===== config.mk =====
export PLATFORM = asap7
export DESIGN_NAME = vrf_wb_ctrl
export DESIGN_NICKNAME = d
export VERILOG_FILES = /design/src/rtl/vrf_wb_ctrl.sv
export SDC_FILE = /design/constraint.sdc
export NUM_CORES = 1
export LEC_CHECK = 0
export BUFFER_PORTS_ARGS = -buffer_cell BUFx2_ASAP7_75t_R
export CAP_MARGIN = 20
export CORE_ASPECT_RATIO = 0.7
export CORE_MARGIN = 3
export CORE_UTILIZATION = 45
export CORNER = TC
export CTS_CLUSTER_DIAMETER = 40
export DETAILED_ROUTE_END_ITERATION = 8
export MAX_ROUTING_LAYER = M5
export PLACE_DENSITY_LB_ADDON = 0.2
export SYNTH_ARGS = -nofsm -noshare
export SYNTH_HDL_FRONTEND = slang
export SYNTH_SLANG_ARGS = --single-unit

===== constraint.sdc =====
# times in ps, capacitances in fF
create_clock -name clk_i -period 920 [get_ports clk_i]
set_input_delay 46 -clock clk_i [delete_from_list [all_inputs] [get_ports clk_i]]
set_output_delay 46 -clock clk_i [all_outputs]
set_load 5 [all_outputs]

===== src/rtl/vrf_wb_ctrl.sv =====
// rtl/vrf_wb_ctrl.sv - vector register file write-back controller
// Accepts one lane-result bundle and streams its elements to the VRF one per cycle.
module vrf_wb_ctrl #(
  parameter int DATA_WIDTH = 32,
  parameter int REG_NUM    = 32,
  parameter int LANES      = 4,
  localparam int ADDR_B    = $clog2(REG_NUM),
  localparam int ELEM_B    = $clog2(LANES)
) (
  input  logic                        clk_i,
  input  logic                        rst_i,
  input  logic                        res_valid_i,
  output logic                        res_ready_o,
  input  logic [ADDR_B-1:0]           res_addr_i,
  input  logic [LANES*DATA_WIDTH-1:0] res_data_i,
  input  logic [LANES-1:0]            res_mask_i,
  output logic                        wr_req_o,
  output logic                        wr_en_o,
  output logic                        wr_ready_o,
  output logic [ADDR_B-1:0]           wr_addr_o,
  output logic [ELEM_B-1:0]           wr_elem_cnt_o,
  output logic [DATA_WIDTH-1:0]       wdata_o,
  output logic                        busy_o,
  output logic                        done_o
);

  typedef enum logic [1:0] {IDLE, REQ, WRITE, DONE} state_t;

  state_t                      state_q, state_d;
  logic [ELEM_B-1:0]           cnt_q;
  logic [ADDR_B-1:0]           addr_q;
  logic [LANES*DATA_WIDTH-1:0] data_q;
  logic [LANES-1:0]            mask_q;
  logic                        zdone_q;
  logic                        hs;
  logic [DATA_WIDTH-1:0]       lane [LANES];

  assign hs = res_valid_i && res_ready_o;

  for (genvar g = 0; g < LANES; g++) begin : g_lane
    assign lane[g] = data_q[g*DATA_WIDTH +: DATA_WIDTH];
  end

  always_ff @(posedge clk_i or posedge rst_i) begin
    if (rst_i) begin
      state_q <= IDLE;
    end else begin
      state_q <= state_d;
    end
  end

  always_comb begin
    state_d = state_q;
    case (state_q)
      IDLE:    if (hs && (res_mask_i != '0)) state_d = REQ;
      REQ:     state_d = WRITE;
      WRITE:   if (cnt_q == ELEM_B'(LANES-1)) state_d = DONE;
      DONE:    state_d = IDLE;
      default: state_d = IDLE;
    endcase
  end

  // An all-zero mask retires in IDLE; zdone_q supplies its registered done pulse.
  always_ff @(posedge clk_i or posedge rst_i) begin
    if (rst_i) begin
      cnt_q   <= '0;
      addr_q  <= '0;
      data_q  <= '0;
      mask_q  <= '0;
      zdone_q <= 1'b0;
    end else begin
      zdone_q <= hs && (res_mask_i == '0);
      if (hs) begin
        addr_q <= res_addr_i;
        data_q <= res_data_i;
        mask_q <= res_mask_i;
      end
      if (state_q == REQ) begin
        cnt_q <= '0;
      end else if (state_q == WRITE) begin
        cnt_q <= cnt_q + 1'b1;
      end
    end
  end

  always_comb begin
    res_ready_o   = (state_q == IDLE) && !rst_i;
    busy_o        = (state_q != IDLE);
    wr_req_o      = (state_q == REQ);
    wr_en_o       = 1'b0;
    wr_ready_o    = (state_q == DONE);
    done_o        = (state_q == DONE) || zdone_q;
    wr_addr_o     = (state_q != IDLE) ? addr_q : '0;
    wr_elem_cnt_o = '0;
    wdata_o       = '0;
    if (state_q == WRITE) begin
      wr_en_o       = mask_q[cnt_q];
      wr_elem_cnt_o = cnt_q;
      wdata_o       = lane[cnt_q];
    end
  end

endmodule


===== asap7_excerpts/config.mk =====
# From asap7/config.mk (excerpt)
# The design's config.mk overrides what is set with ?=.
export DONT_USE_CELLS          = *x1p*_ASAP7* *xp*_ASAP7*
export DONT_USE_CELLS          += SDF* ICG*
export IO_PLACER_H             ?= M4
export IO_PLACER_V             ?= M5
export PLACE_DENSITY ?= 0.60
export MIN_ROUTING_LAYER       ?= M2
export MIN_CLK_ROUTING_LAYER   ?= M4
export MAX_ROUTING_LAYER       ?= M7

===== asap7_excerpts/tech.lef =====
# From asap7/lef/asap7_tech_1x_201209.lef (excerpt)
LAYER M1
  TYPE ROUTING ;
  DIRECTION VERTICAL ;
  PITCH 0.036 ;
  WIDTH 0.018 ;
END M1
LAYER M2
  TYPE ROUTING ;
  DIRECTION HORIZONTAL ;
  WIDTH 0.018 ;
  PITCH 0.045 0.036 ;
END M2
LAYER M3
  TYPE ROUTING ;
  DIRECTION VERTICAL ;
  PITCH 0.036 ;
  WIDTH 0.018 ;
END M3
LAYER M4
  TYPE ROUTING ;
  DIRECTION HORIZONTAL ;
  PITCH 0.048 ;
  WIDTH 0.024 ;
END M4
LAYER M5
  TYPE ROUTING ;
  DIRECTION VERTICAL ;
  PITCH 0.048 ;
  WIDTH 0.024 ;
END M5
LAYER M6
  TYPE ROUTING ;
  DIRECTION HORIZONTAL ;
  PITCH 0.064 ;
  WIDTH 0.032 ;
END M6
LAYER M7
  TYPE ROUTING ;
  DIRECTION VERTICAL ;
  PITCH 0.064 ;
  WIDTH 0.032 ;
  TYPE ROUTING ;
  DIRECTION VERTICAL ;
END M7
# From asap7/lef/asap7sc7p5t_28_R_1x_220121a.lef (excerpt)
SITE asap7sc7p5t
  CLASS CORE ;
  SIZE 0.054 BY 0.270 ;
END asap7sc7p5t

===== asap7_excerpts/setRC.tcl =====
# From asap7/setRC.tcl (excerpt)
# Resistance in kohm and capacitance in fF, per um of wire. Final timing uses extracted values instead.
set_layer_rc -layer M2 -resistance 4.62311E-02 -capacitance 1.84542E-01
set_layer_rc -layer M3 -resistance 3.63251E-02 -capacitance 1.53955E-01
set_layer_rc -layer M4 -resistance 2.03083E-02 -capacitance 1.89434E-01
set_layer_rc -layer M5 -resistance 1.93005E-02 -capacitance 1.71593E-01
set_layer_rc -layer M6 -resistance 1.18619E-02 -capacitance 1.76146E-01
set_layer_rc -layer M7 -resistance 1.25311E-02 -capacitance 1.47030E-01
set_wire_rc -signal -resistance 3.23151E-02 -capacitance 1.73323E-01
set_wire_rc -clock -resistance 5.13971E-02 -capacitance 1.44549E-01

===== asap7_excerpts/cells.lib =====
/* Parts of the Liberty data used for synthesis and timing (excerpt, values as in the source). It
   holds, for a selection of cell families, the type with the most instances after synthesis (run
   1). Some cells of the worst setup path after layout (run 1) are included. Delay tables are given
   for some arcs of that path. Further tables are examples, with their first few index points only.
   Units and nominal conditions, the same in each file, are given once. Everything else is left out.
   */
/* asap7/lib/NLDM/asap7sc7p5t_INVBUF_RVT_TT_nldm_220122.lib.gz */
library (asap7sc7p5t_INVBUF_RVT_TT_nldm_211120) {
  delay_model : table_lookup;
  capacitive_load_unit (1,ff);
  leakage_power_unit : "1pW";
  time_unit : "1ps";
  voltage_unit : "1V";
  nom_temperature : 25;
  nom_voltage : 0.7;
  operating_conditions (PVT_0P7V_25C) {
    process : 1;
    temperature : 25;
    voltage : 0.7;
  }
  lu_table_template (delay_template_7x7_x1) {
    variable_1 : input_net_transition;
    variable_2 : total_output_net_capacitance;
  }
  cell (BUFx6f_ASAP7_75t_R) {
    area : 0.1458;
    pin (Y) {
      direction : output;
      function : "A";
      timing () {
        related_pin : "A";
        timing_sense : positive_unate;
        timing_type : combinational;
        cell_rise (delay_template_7x7_x1) {
          index_1 ("5, 10, 20, 40, 80, 160, 320");
          index_2 ("2.88, 5.76, 11.52, 23.04, 46.08, 92.16, 184.32");
          values ( \
            "14.6889, 17.1104, 21.3629, 29.3102, 44.8283, 75.684, 137.297", \
            "16.4199, 18.8364, 23.095, 31.0416, 46.5694, 77.4367, 139.047", \
            "19.7255, 22.1322, 26.3731, 34.3126, 49.7557, 80.5637, 142.182", \
            "24.7103, 27.1907, 31.4782, 39.4574, 54.9336, 85.8037, 147.427", \
            "31.5073, 34.1041, 38.4662, 46.4557, 61.9693, 92.7839, 154.335", \
            "40.4254, 43.3018, 47.886, 55.9021, 71.342, 102.21, 164.215", \
            "51.7087, 55.0676, 60.1395, 68.4044, 83.7605, 114.497, 176.085" \
          );
        }
      }
    }
    pin (A) {
      direction : input;
      capacitance : 1.20287;
    }
  }
  cell (INVx1_ASAP7_75t_R) {
    area : 0.04374;
    leakage_power () {
      value : 51.1588;
    }
    pin (Y) {
      direction : output;
      function : "!A";
    }
    pin (A) {
      direction : input;
      capacitance : 0.619928;
    }
  }
}
/* asap7/lib/NLDM/asap7sc7p5t_OA_RVT_TT_nldm_211120.lib.gz */
library (asap7sc7p5t_OA_RVT_TT_nldm_211120) {
  cell (OA21x2_ASAP7_75t_R) {
    area : 0.10206;
    leakage_power () {
      value : 177.822;
    }
    pin (Y) {
      direction : output;
      function : "(A1 * B) + (A2 * B)";
    }
    pin (A1) {
      direction : input;
      capacitance : 0.554684;
    }
    pin (A2) {
      direction : input;
      capacitance : 0.584891;
    }
    pin (B) {
      direction : input;
      capacitance : 0.572654;
    }
  }
}
/* asap7/lib/NLDM/asap7sc7p5t_SEQ_RVT_TT_nldm_220123.lib */
library (asap7sc7p5t_SEQ_RVT_TT_nldm_220123) {
  power_lut_template (passive_power_template_7x1) {
    variable_1 : input_transition_time;
  }
  cell (DFFASRHQNx1_ASAP7_75t_R) {
    area : 0.37908;
    leakage_power () {
      value : 288.555;
    }
    pin (QN) {
      direction : output;
      function : "IQN";
    }
    pin (CLK) {
      direction : input;
      capacitance : 0.462899;
      internal_power () {
        when : "(!D * !RESETN * !SETN * !QN)";
        rise_power (passive_power_template_7x1) {
          index_1 ("5, 10");
          values ( \
            "0.267014, 0.264108" \
          );
        }
      }
    }
    pin (D) {
      direction : input;
      capacitance : 0.561679;
    }
    pin (RESETN) {
      direction : input;
      capacitance : 0.73979;
    }
    pin (SETN) {
      direction : input;
      capacitance : 1.07945;
    }
    ff (IQN,IQNN) {
      clear : "!SETN";
      clocked_on : "CLK";
      next_state : "!D";
      preset : "!RESETN";
    }
  }
}
/* asap7/lib/NLDM/asap7sc7p5t_SIMPLE_RVT_TT_nldm_211120.lib.gz */
library (asap7sc7p5t_SIMPLE_RVT_TT_nldm_211120) {
  lu_table_template (delay_template_7x7_x1) {
    variable_1 : input_net_transition;
    variable_2 : total_output_net_capacitance;
  }
  cell (AND2x2_ASAP7_75t_R) {
    area : 0.08748;
    pin (Y) {
      direction : output;
      function : "(A * B)";
      timing () {
        related_pin : "B";
        timing_sense : positive_unate;
        timing_type : combinational;
        cell_rise (delay_template_7x7_x1) {
          index_1 ("5, 10, 20, 40, 80, 160, 320");
          index_2 ("1.44, 2.88, 5.76, 11.52, 23.04, 46.08, 92.16");
          values ( \
            "19.3874, 22.9997, 29.2926, 41.028, 63.9819, 109.645, 200.823", \
            "21.042, 24.6474, 30.9179, 42.684, 65.5665, 111.298, 202.421", \
            "24.0901, 27.6689, 33.958, 45.7099, 68.6626, 114.338, 205.529", \
            "29.1856, 32.8519, 39.2134, 50.9233, 73.883, 119.549, 210.757", \
            "35.9253, 39.6315, 46.0417, 57.8838, 80.9535, 126.654, 217.862", \
            "44.7857, 48.6958, 55.1477, 66.9493, 90.0904, 136.087, 227.247", \
            "55.5272, 59.9823, 66.7524, 78.5316, 101.355, 147.208, 238.648" \
          );
        }
      }
    }
    pin (A) {
      direction : input;
      capacitance : 0.483326;
    }
    pin (B) {
      direction : input;
      capacitance : 0.526322;
    }
  }
  cell (NAND2x2_ASAP7_75t_R) {
    area : 0.1458;
    pin (Y) {
      direction : output;
      function : "(!A) + (!B)";
      timing () {
        related_pin : "B";
        timing_sense : negative_unate;
        timing_type : combinational;
        cell_rise (delay_template_7x7_x1) {
          index_1 ("5, 10, 20, 40, 80, 160, 320");
          index_2 ("1.44, 2.88, 5.76, 11.52, 23.04, 46.08, 92.16");
          values ( \
            "8.55846, 11.6375, 17.5814, 29.141, 52.0179, 97.6616, 188.907", \
            "10.295, 13.3457, 19.2224, 30.8196, 53.7091, 99.3381, 190.594", \
            "13.4508, 16.9193, 22.8014, 34.3481, 57.3793, 103.087, 194.19", \
            "17.9853, 22.6464, 30.0821, 42.0118, 64.8345, 110.384, 201.503", \
            "24.4276, 30.8978, 40.9095, 56.0028, 79.8764, 125.16, 216.191", \
            "33.6499, 42.5444, 56.2274, 77.4247, 108.551, 155.981, 247.081", \
            "47.8284, 59.1631, 78.1231, 107.036, 149.713, 212.42, 307.624" \
          );
        }
      }
    }
    pin (A) {
      direction : input;
      capacitance : 1.92205;
    }
    pin (B) {
      direction : input;
      capacitance : 2.03952;
    }
  }
  cell (OR4x1_ASAP7_75t_R) {
    area : 0.10206;
    leakage_power () {
      value : 88.8269;
    }
    pin (Y) {
      direction : output;
      function : "(A) + (B) + (C) + (D)";
    }
    pin (A) {
      direction : input;
      capacitance : 0.596175;
    }
    pin (B) {
      direction : input;
      capacitance : 0.551855;
    }
    pin (C) {
      direction : input;
      capacitance : 0.547777;
    }
    pin (D) {
      direction : input;
      capacitance : 0.567232;
    }
  }
}

**Use of the excerpt's cells after synthesis (run 1)**

Cells by type:

| library cell | count | total area (sq um) |
|---|---|---|
| DFFASRHQNx1 | 142 | 53.829 |
| INVx1 | 141 | 6.167 |
| OR4x1 | 138 | 14.084 |
| OA21x2 | 137 | 13.982 |
| BUFx6f | 18 | 2.624 |
| AND2x2 | 7 | 0.612 |
| NAND2x2 | 1 | 0.146 |
| other types (17) | 249 | 22.162 |
| all cells | 833 | 113.607 |

**Worst setup path after layout (run 1), arc by arc**

Extracted parasitics: loads include the wires, and delays are computed at the effective capacitance, not at the whole load.

- Path type: reg-to-output
- Launch clock arrival: 84.6 ps

Arcs:

| library cell | pins | edges | input wire delay (ps) | input slew (ps) | fanout | load (fF) | cell delay (ps) | output arrival (ps) |
|---|---|---|---|---|---|---|---|---|
| DFFASRHQNx1 | CLK->QN | rise->fall | 0.0 | 15.5 | 13 | 12.61 | 108.5 | 193.0 |
| NAND2x2 | B->Y | fall->rise | 1.3 | 104.6 | 53 | 40.54 | 102.7 | 297.0 |
| BUFx6f | A->Y | rise->rise | 7.0 | 218.6 | 92 | 66.82 | 75.1 | 379.1 |
| AND2x2 | B->Y | rise->rise | 26.0 | 140.7 | 1 | 0.58 | 40.3 | 445.5 |
| BUFx2 | A->Y | rise->rise | 0.0 | 12.4 | 1 | 5.29 | 27.7 | 473.2 |

- Arrival: 474.0 ps
- Required time: 874.0 ps
- Setup slack: 400.0 ps

==> results of run 1 <==
cells by family after synthesis:
kind of cell | Yosys count
simple gates | 255
buf+inv | 226
compound gates | 207
flops | 142
xor+xnor | 2
other cells | 1
report_power, final:
part,leakage (uW),internal [uW],total [uW],switching [uW]
clock,0.00727,97.9,176,78.4
sequential,0.0266,323,384,61.1
combinational,0.0578,241,542,302
total,0.0916,662,1100,441
per-layer routing:
layer	part of all wire [%]	up-vias	GRT usage (%)
M1	-	3283	-
M7	0	-	-
M5	9.0	0	4.58
M3	41	574	12.8
M4	12	152	3.78
M2	38	4910	17.5
M6	0	0	-
flip-flops by register name, indices dropped and copies added (netlist names):
| signal | count |
|---|---|
| data_q | 128 |
| addr_q | 5 |
| cnt_q | 2 |
| mask_q | 4 |
| zdone_q | 1 |
| state_q | 2 |
cell usage in the layout, fill, tap and decap left out, drive strengths merged:
| master | synthesis | routed |
|---|---|---|
| XNOR2 | 1 | 1 |
| XOR2 | 1 | 1 |
| AO32 | 34 | 34 |
| OA211 | 1 | 1 |
| DFFASRHQN | 142 | 142 |
| NAND2 | 67 | 67 |
| OA21 | 137 | 137 |
| OAI21 | 1 | 1 |
| TIEHI | 1 | 142 |
| INV | 144 | 155 |
| NOR2 | 35 | 35 |
| OR3 | 1 | 1 |
| AND2 | 7 | 7 |
| AND3 | 5 | 5 |
| OR4 | 138 | 138 |
| BUF | 82 | 233 |
| AO21 | 34 | 34 |
| AND4 | 2 | 2 |
worst max path at each step:
stage	from	endpoint	depth (start not counted)	slack, ps
global route	state_q[0]	wr_addr_o[3]	4	372
floorplan	rst_i	addr_q[4]	5	485
CTS	state_q[0]	wr_addr_o[3]	4	390
finish	state_q[0]	wr_addr_o[3]	4	400
detailed placement	rst_i	data_q[24]	5	402
global placement	rst_i	data_q[46]	5	407
cell type report:
| type | count | share of cell area (%) |
|---|---|---|
| inverter | 144 | 4.70 |
| tie | 142 | 4.55 |
| tap | 96 | 2.05 |
| timing repair buffer | 212 | 11.8 |
| sequential | 142 | 39.5 |
| clock inverter | 11 | 0.716 |
| multi-input combinational | 464 | 33.6 |
| clock buffer | 21 | 3.02 |
metrics by stage:
stage / cell area (sq um) / utilization (%) / worst slack [ps] / cells / total power (uW)
after floorplan: 120 / - / 485 / 974 / 846
after global placement: 129 / 52.7 / 407 / 1178 / 923
after detailed placement: 129 / 52.7 / 402 / 1178 / 927
after CTS: 135 / 54.8 / 390 / 1213 / 1100
after global routing: 136 / 55.5 / 372 / 1232 / 1140
final: 136 / 55.5 / 400 / 1232 / 1100
critical path, stage by stage, from the launching register on:
cell and delay, ps:
DFFASRHQNx1 108, NAND2x2 103, BUFx6f 75, AND2x2 40
BUFx2 28
==> metrics.txt, run 1 <==
status finished clean; Worst slew margin 10.6%; gr ovfl total 0; fill count 1376; CORE AREA 246 sq um; hold path start res_data_i[28]; Reg clk slew, reported paths 17 ps; Power Dens Cells 8090 nW/um^2; Fin Setup TNS 0 ps; DRC 0; syn_area_per_cell 0.136 sq um; Die Span Y 19.3 um; Clock Sinks 142; first-pass GRT wire length 4.68 mm; sequential area share after synthesis 47.4%; largest family of logic cells by synthesized area simple AND/OR/NAND/NOR gates; largest net degree at the start of global routing 110; Syn Std Cell Area 114 sq um; Final GP Congestion 0.592; H-tree level count 4; IO Pins 185; RSZ-0062 raised after global routing no; Final min period 520 ps; footprint of the multi-input gates 45.9 sq um; largest cells by area after synthesis DFFASRHQNx1, OR4x1, OA21x2; Simple-Gate Fraction of Synth Area 21.5%; Register Area 53.8 sq um; HP Class in2reg; flop-to-flop setup slack 452 ps; Final Skew 4.87 ps; xor and xnor area share after synthesis 0.282%; Hold WS 5.25 ps; CTS buffer count 17; worst r2r dst data_q[46]; DRT M2 WL 1.20 mm; leak pwr 0.0916 uW; Reg-to-Reg Start state_q[0]; Worst Path Arrival 474 ps; DRT iter0 DRCs 264; Synthesis Warnings 1; Yosys top cell by area DFFASRHQNx1; Post-synth top cells DFFASRHQNx1, INVx1, OR4x1; post-DR vias/cell 7.24; aggregate routed wire length 3.18 mm; Syn-to-layout area delta 20.1%; Clk Latency, worst-skew pair 85 ps; IO Port Bufs 184; Tot GR Track Use 10.1%; peak supply drop 2.44 mV; dpl hpwl 2.12 mm; Final Cycle Share 56.5%; CP startpoint kind flop; Yosys reg bits 142; # resized after CTS 0; adder-cell area share of the yosys netlist 0%; Post-synth ARST share 100%; WHS Path Cells 3; DRT Pass-1 Iters 4; fin. max-slew vios 0; clk root buf BUFx4; count leader, synth DFFASRHQNx1; vias in the first global route 7932; Setup Buffers After CTS 0; routed via count 8919; fraction of layout cells with a size suffix above 1 34.9%; WL per Instance 2.58 um; Antenna Nets Post-Route 0; FF-to-FF path depth 3; wire length on M3 1.30 mm; post-synthesis cell type count 24; final hold viol count 0; Post-synth top flop DFFASRHQNx1; CP Class reg2out; Die W 25.0 um; hold endpoint data_q[28]; Required @ worst endpoint 874 ps; maxcap violations 0; Crit Path Max Fanout 92; M4 wire len 389 um; Initial Utilization 46.2%; TritonCTS clock tree built; CTS Hold Bufs 3; Longest Clk Path Bufs 2; share of the synthesized area in the top cell type 47.4%; CP Capture Type output pin; Cells after Synth 833; Diodes inserted 0; DIE AREA 482 sq um; Nets 1263; complex-gate fraction of the synthesized area 18.6%; FP Rows 48; final setup fails 0; Worst-Margin Slew 286 ps; Max Fclk 1.92 GHz
(Power assumes the default switching activity.)
==> run 2, diff against run 1 <==
ABC_AREA = 1   (was not set)
clock period = 510 ps   (was 920 ps; I/O delays follow)
==> metrics.txt, run 2 <==
syn_area_per_cell 0.140 sq um; Syn-to-layout area delta 37.2%; final hold viol count 0; Worst slew margin 20.0%; dpl hpwl 2.62 mm; share of the synthesized area in the top cell type 37.9%; Max Fclk 2.32 GHz; DIE AREA 569 sq um; peak supply drop 5.35 mV; Yosys top cell by area DFFASRHQNx1; CP Class reg2out; Antenna Nets Post-Route 0; post-synthesis cell type count 18; DRT iter0 DRCs 217; IO Port Bufs 184; Worst path max stage delay 97 ps; RSZ-0062 raised after global routing no; Die Span Y 20.9 um; clk root buf BUFx4; CP startpoint kind flop; leak pwr 0.136 uW; gr ovfl total 0; CP Cell Sequence INVx1, NAND2x1, BUFx6f, AOI21x1, BUFx2; vias in the first global route 10000; HP Class in2reg; Crit Path Max Fanout 22; Post-synth top flop DFFASRHQNx1; Post-synth ARST share 100%; sequential area share after synthesis 37.9%; CP max-delay cell DFFASRHQNx1; fraction of layout cells with a size suffix above 1 38.3%; DRC 0; Worst Path Arrival 405 ps; Final GP Congestion 0.618; commonest cells after routing, fill and taps aside BUFx2, OAI21x1, NAND2x1; Clock Sinks 142; aggregate routed wire length 3.95 mm; routed via count 11700; status finished clean; CP Capture Type output pin; Required @ worst endpoint 485 ps; Yosys reg bits 142; final setup fails 0; CORE AREA 309 sq um; Post-synth top cells OAI21x1, NAND2x1, INVx1; FP Rows 54; first-pass GRT wire length 5.84 mm; Longest Clk Path Bufs 2; Fin Setup TNS 0 ps; Reg clk slew, reported paths 15 ps; TritonCTS clock tree built; largest net degree at the start of global routing 117; Final min period 430 ps; H-tree level count 4; largest registers data_q x128, addr_q x5, mask_q x4; Power Dens Cells 11500 nW/um^2; Worst-Margin Slew 256 ps; IO Pins 185; largest cells by area after synthesis DFFASRHQNx1, OAI21x1, NAND3x1; count leader, synth OAI21x1; Syn Std Cell Area 142 sq um; Tot GR Track Use 10.6%; Synthesis Warnings 1; Largest Register data_q; max FFs per register 128; Cells after Synth 1015; CTS buffer count 17; Clk Latency, worst-skew pair 84 ps; Die W 27.2 um; fin. max-slew vios 0; Overall Power 2250 uW; Final Cycle Share 84.4%; maxcap violations 0; DRT Pass-1 Iters 4; WL per Instance 2.17 um; Final Skew 4.19 ps; most common library cell in the layout ignoring fill and taps BUFx2; Diodes inserted 0; Initial Utilization 46.0%; post-DR vias/cell 6.42; Nets 1841
[run 2: cell types whose count changed after synthesis, moves of 9 or more]
cell,before,now
OA21x2,137,0
NOR2x1,35,72
AO21x1,34,0
NAND2x1,66,146
OR4x1,138,0
AO32x1,34,0
NAND3x1,0,138
OAI21x1,1,205
AOI21x1,0,68
BUFx5,0,9
[run 2: path summary, 6_finish.rpt]
check | startpoint | to | slack, ps | cells after the start
worst max-delay path | state_q[1] | wdata_o[19] | 80 | 5
worst min-delay path | res_mask_i[0] | state_q[0] | 4 | 5
worst max register to register | state_q[1] | data_q[39] | 132 | 6
worst min register to register | addr_q[3] | addr_q[3] | 67 | 3
max in group asynchronous | rst_i | data_q[93] | 398 | 5
min in group asynchronous | rst_i | data_q[80] | 30 | 5
[run 2: area by class of cell]
type,count,area (sq um)
clock inverter,4,0.292
multi-input combinational,638,73.9
tie,142,6.21
timing repair buffer,615,46.5
sequential,142,53.8
fill,1688,114
clock buffer,25,4.75
tap,108,3.15
inverter,145,6.44
[run 2: metrics by stage]
| stage | instance area, sq um | hold WS [ps] | util, % | cells | setup WS, ps |
|---|---|---|---|---|---|
| 2_1_floorplan | 148 | 33.6 | - | 1156 | 104 |
| 3_3_place_gp | 160 | 52.8 | 51.6 | 1376 | 175 |
| 3_5_place_dp | 160 | 52.4 | 51.6 | 1376 | 170 |
| 4_1_cts | 185 | -38.4 | 59.8 | 1687 | 80.4 |
| 5_1_grt | 195 | 0.195 | 63.1 | 1819 | 61.2 |
| 6_report | 195 | 4.01 | 63.1 | 1819 | 79.8 |
[run 2: cell families after synthesis]
group / after synthesis / synth area share [%]
other: 1 / 0.0308
AND/OR/NAND/NOR: 365 / 29.6
AO/OA/AOI/OAI: 273 / 22.4
flip-flops: 142 / 37.9
buffers and inverters: 234 / 10.1
[run 2: routing by layer]
layer	track usage [%]	routed length, um	vias to the layer above
M6	-	0	0
M5	2.87	225	0
M3	14.1	1750	676
M2	19.6	1540	6399
M7	-	0	-
M4	3.56	431	148
M1	-	-	4460
[run 2: critical path: cells and delay by family (launching register included)]
kind	cells	cell delay [ps]
buffers and inverters	3	111
DFF	1	97
and+or+nand+nor	1	82
AOI/OAI and AO/OA	1	18
[run 2: power by group]
part           total, uW  internal [uW]  switching (uW)
Sequential           679            571             108
Clock                321            192             129
Combinational       1250            418             828
Total               2250           1180            1070
[run 2: repair_timing]
item,in CTS,in global routing
endpoints found under the hold margin,165,46
setup buffers,0,0
hold buffers,282,131
endpoints found under the setup margin,0,0
gates resized for setup,0,0
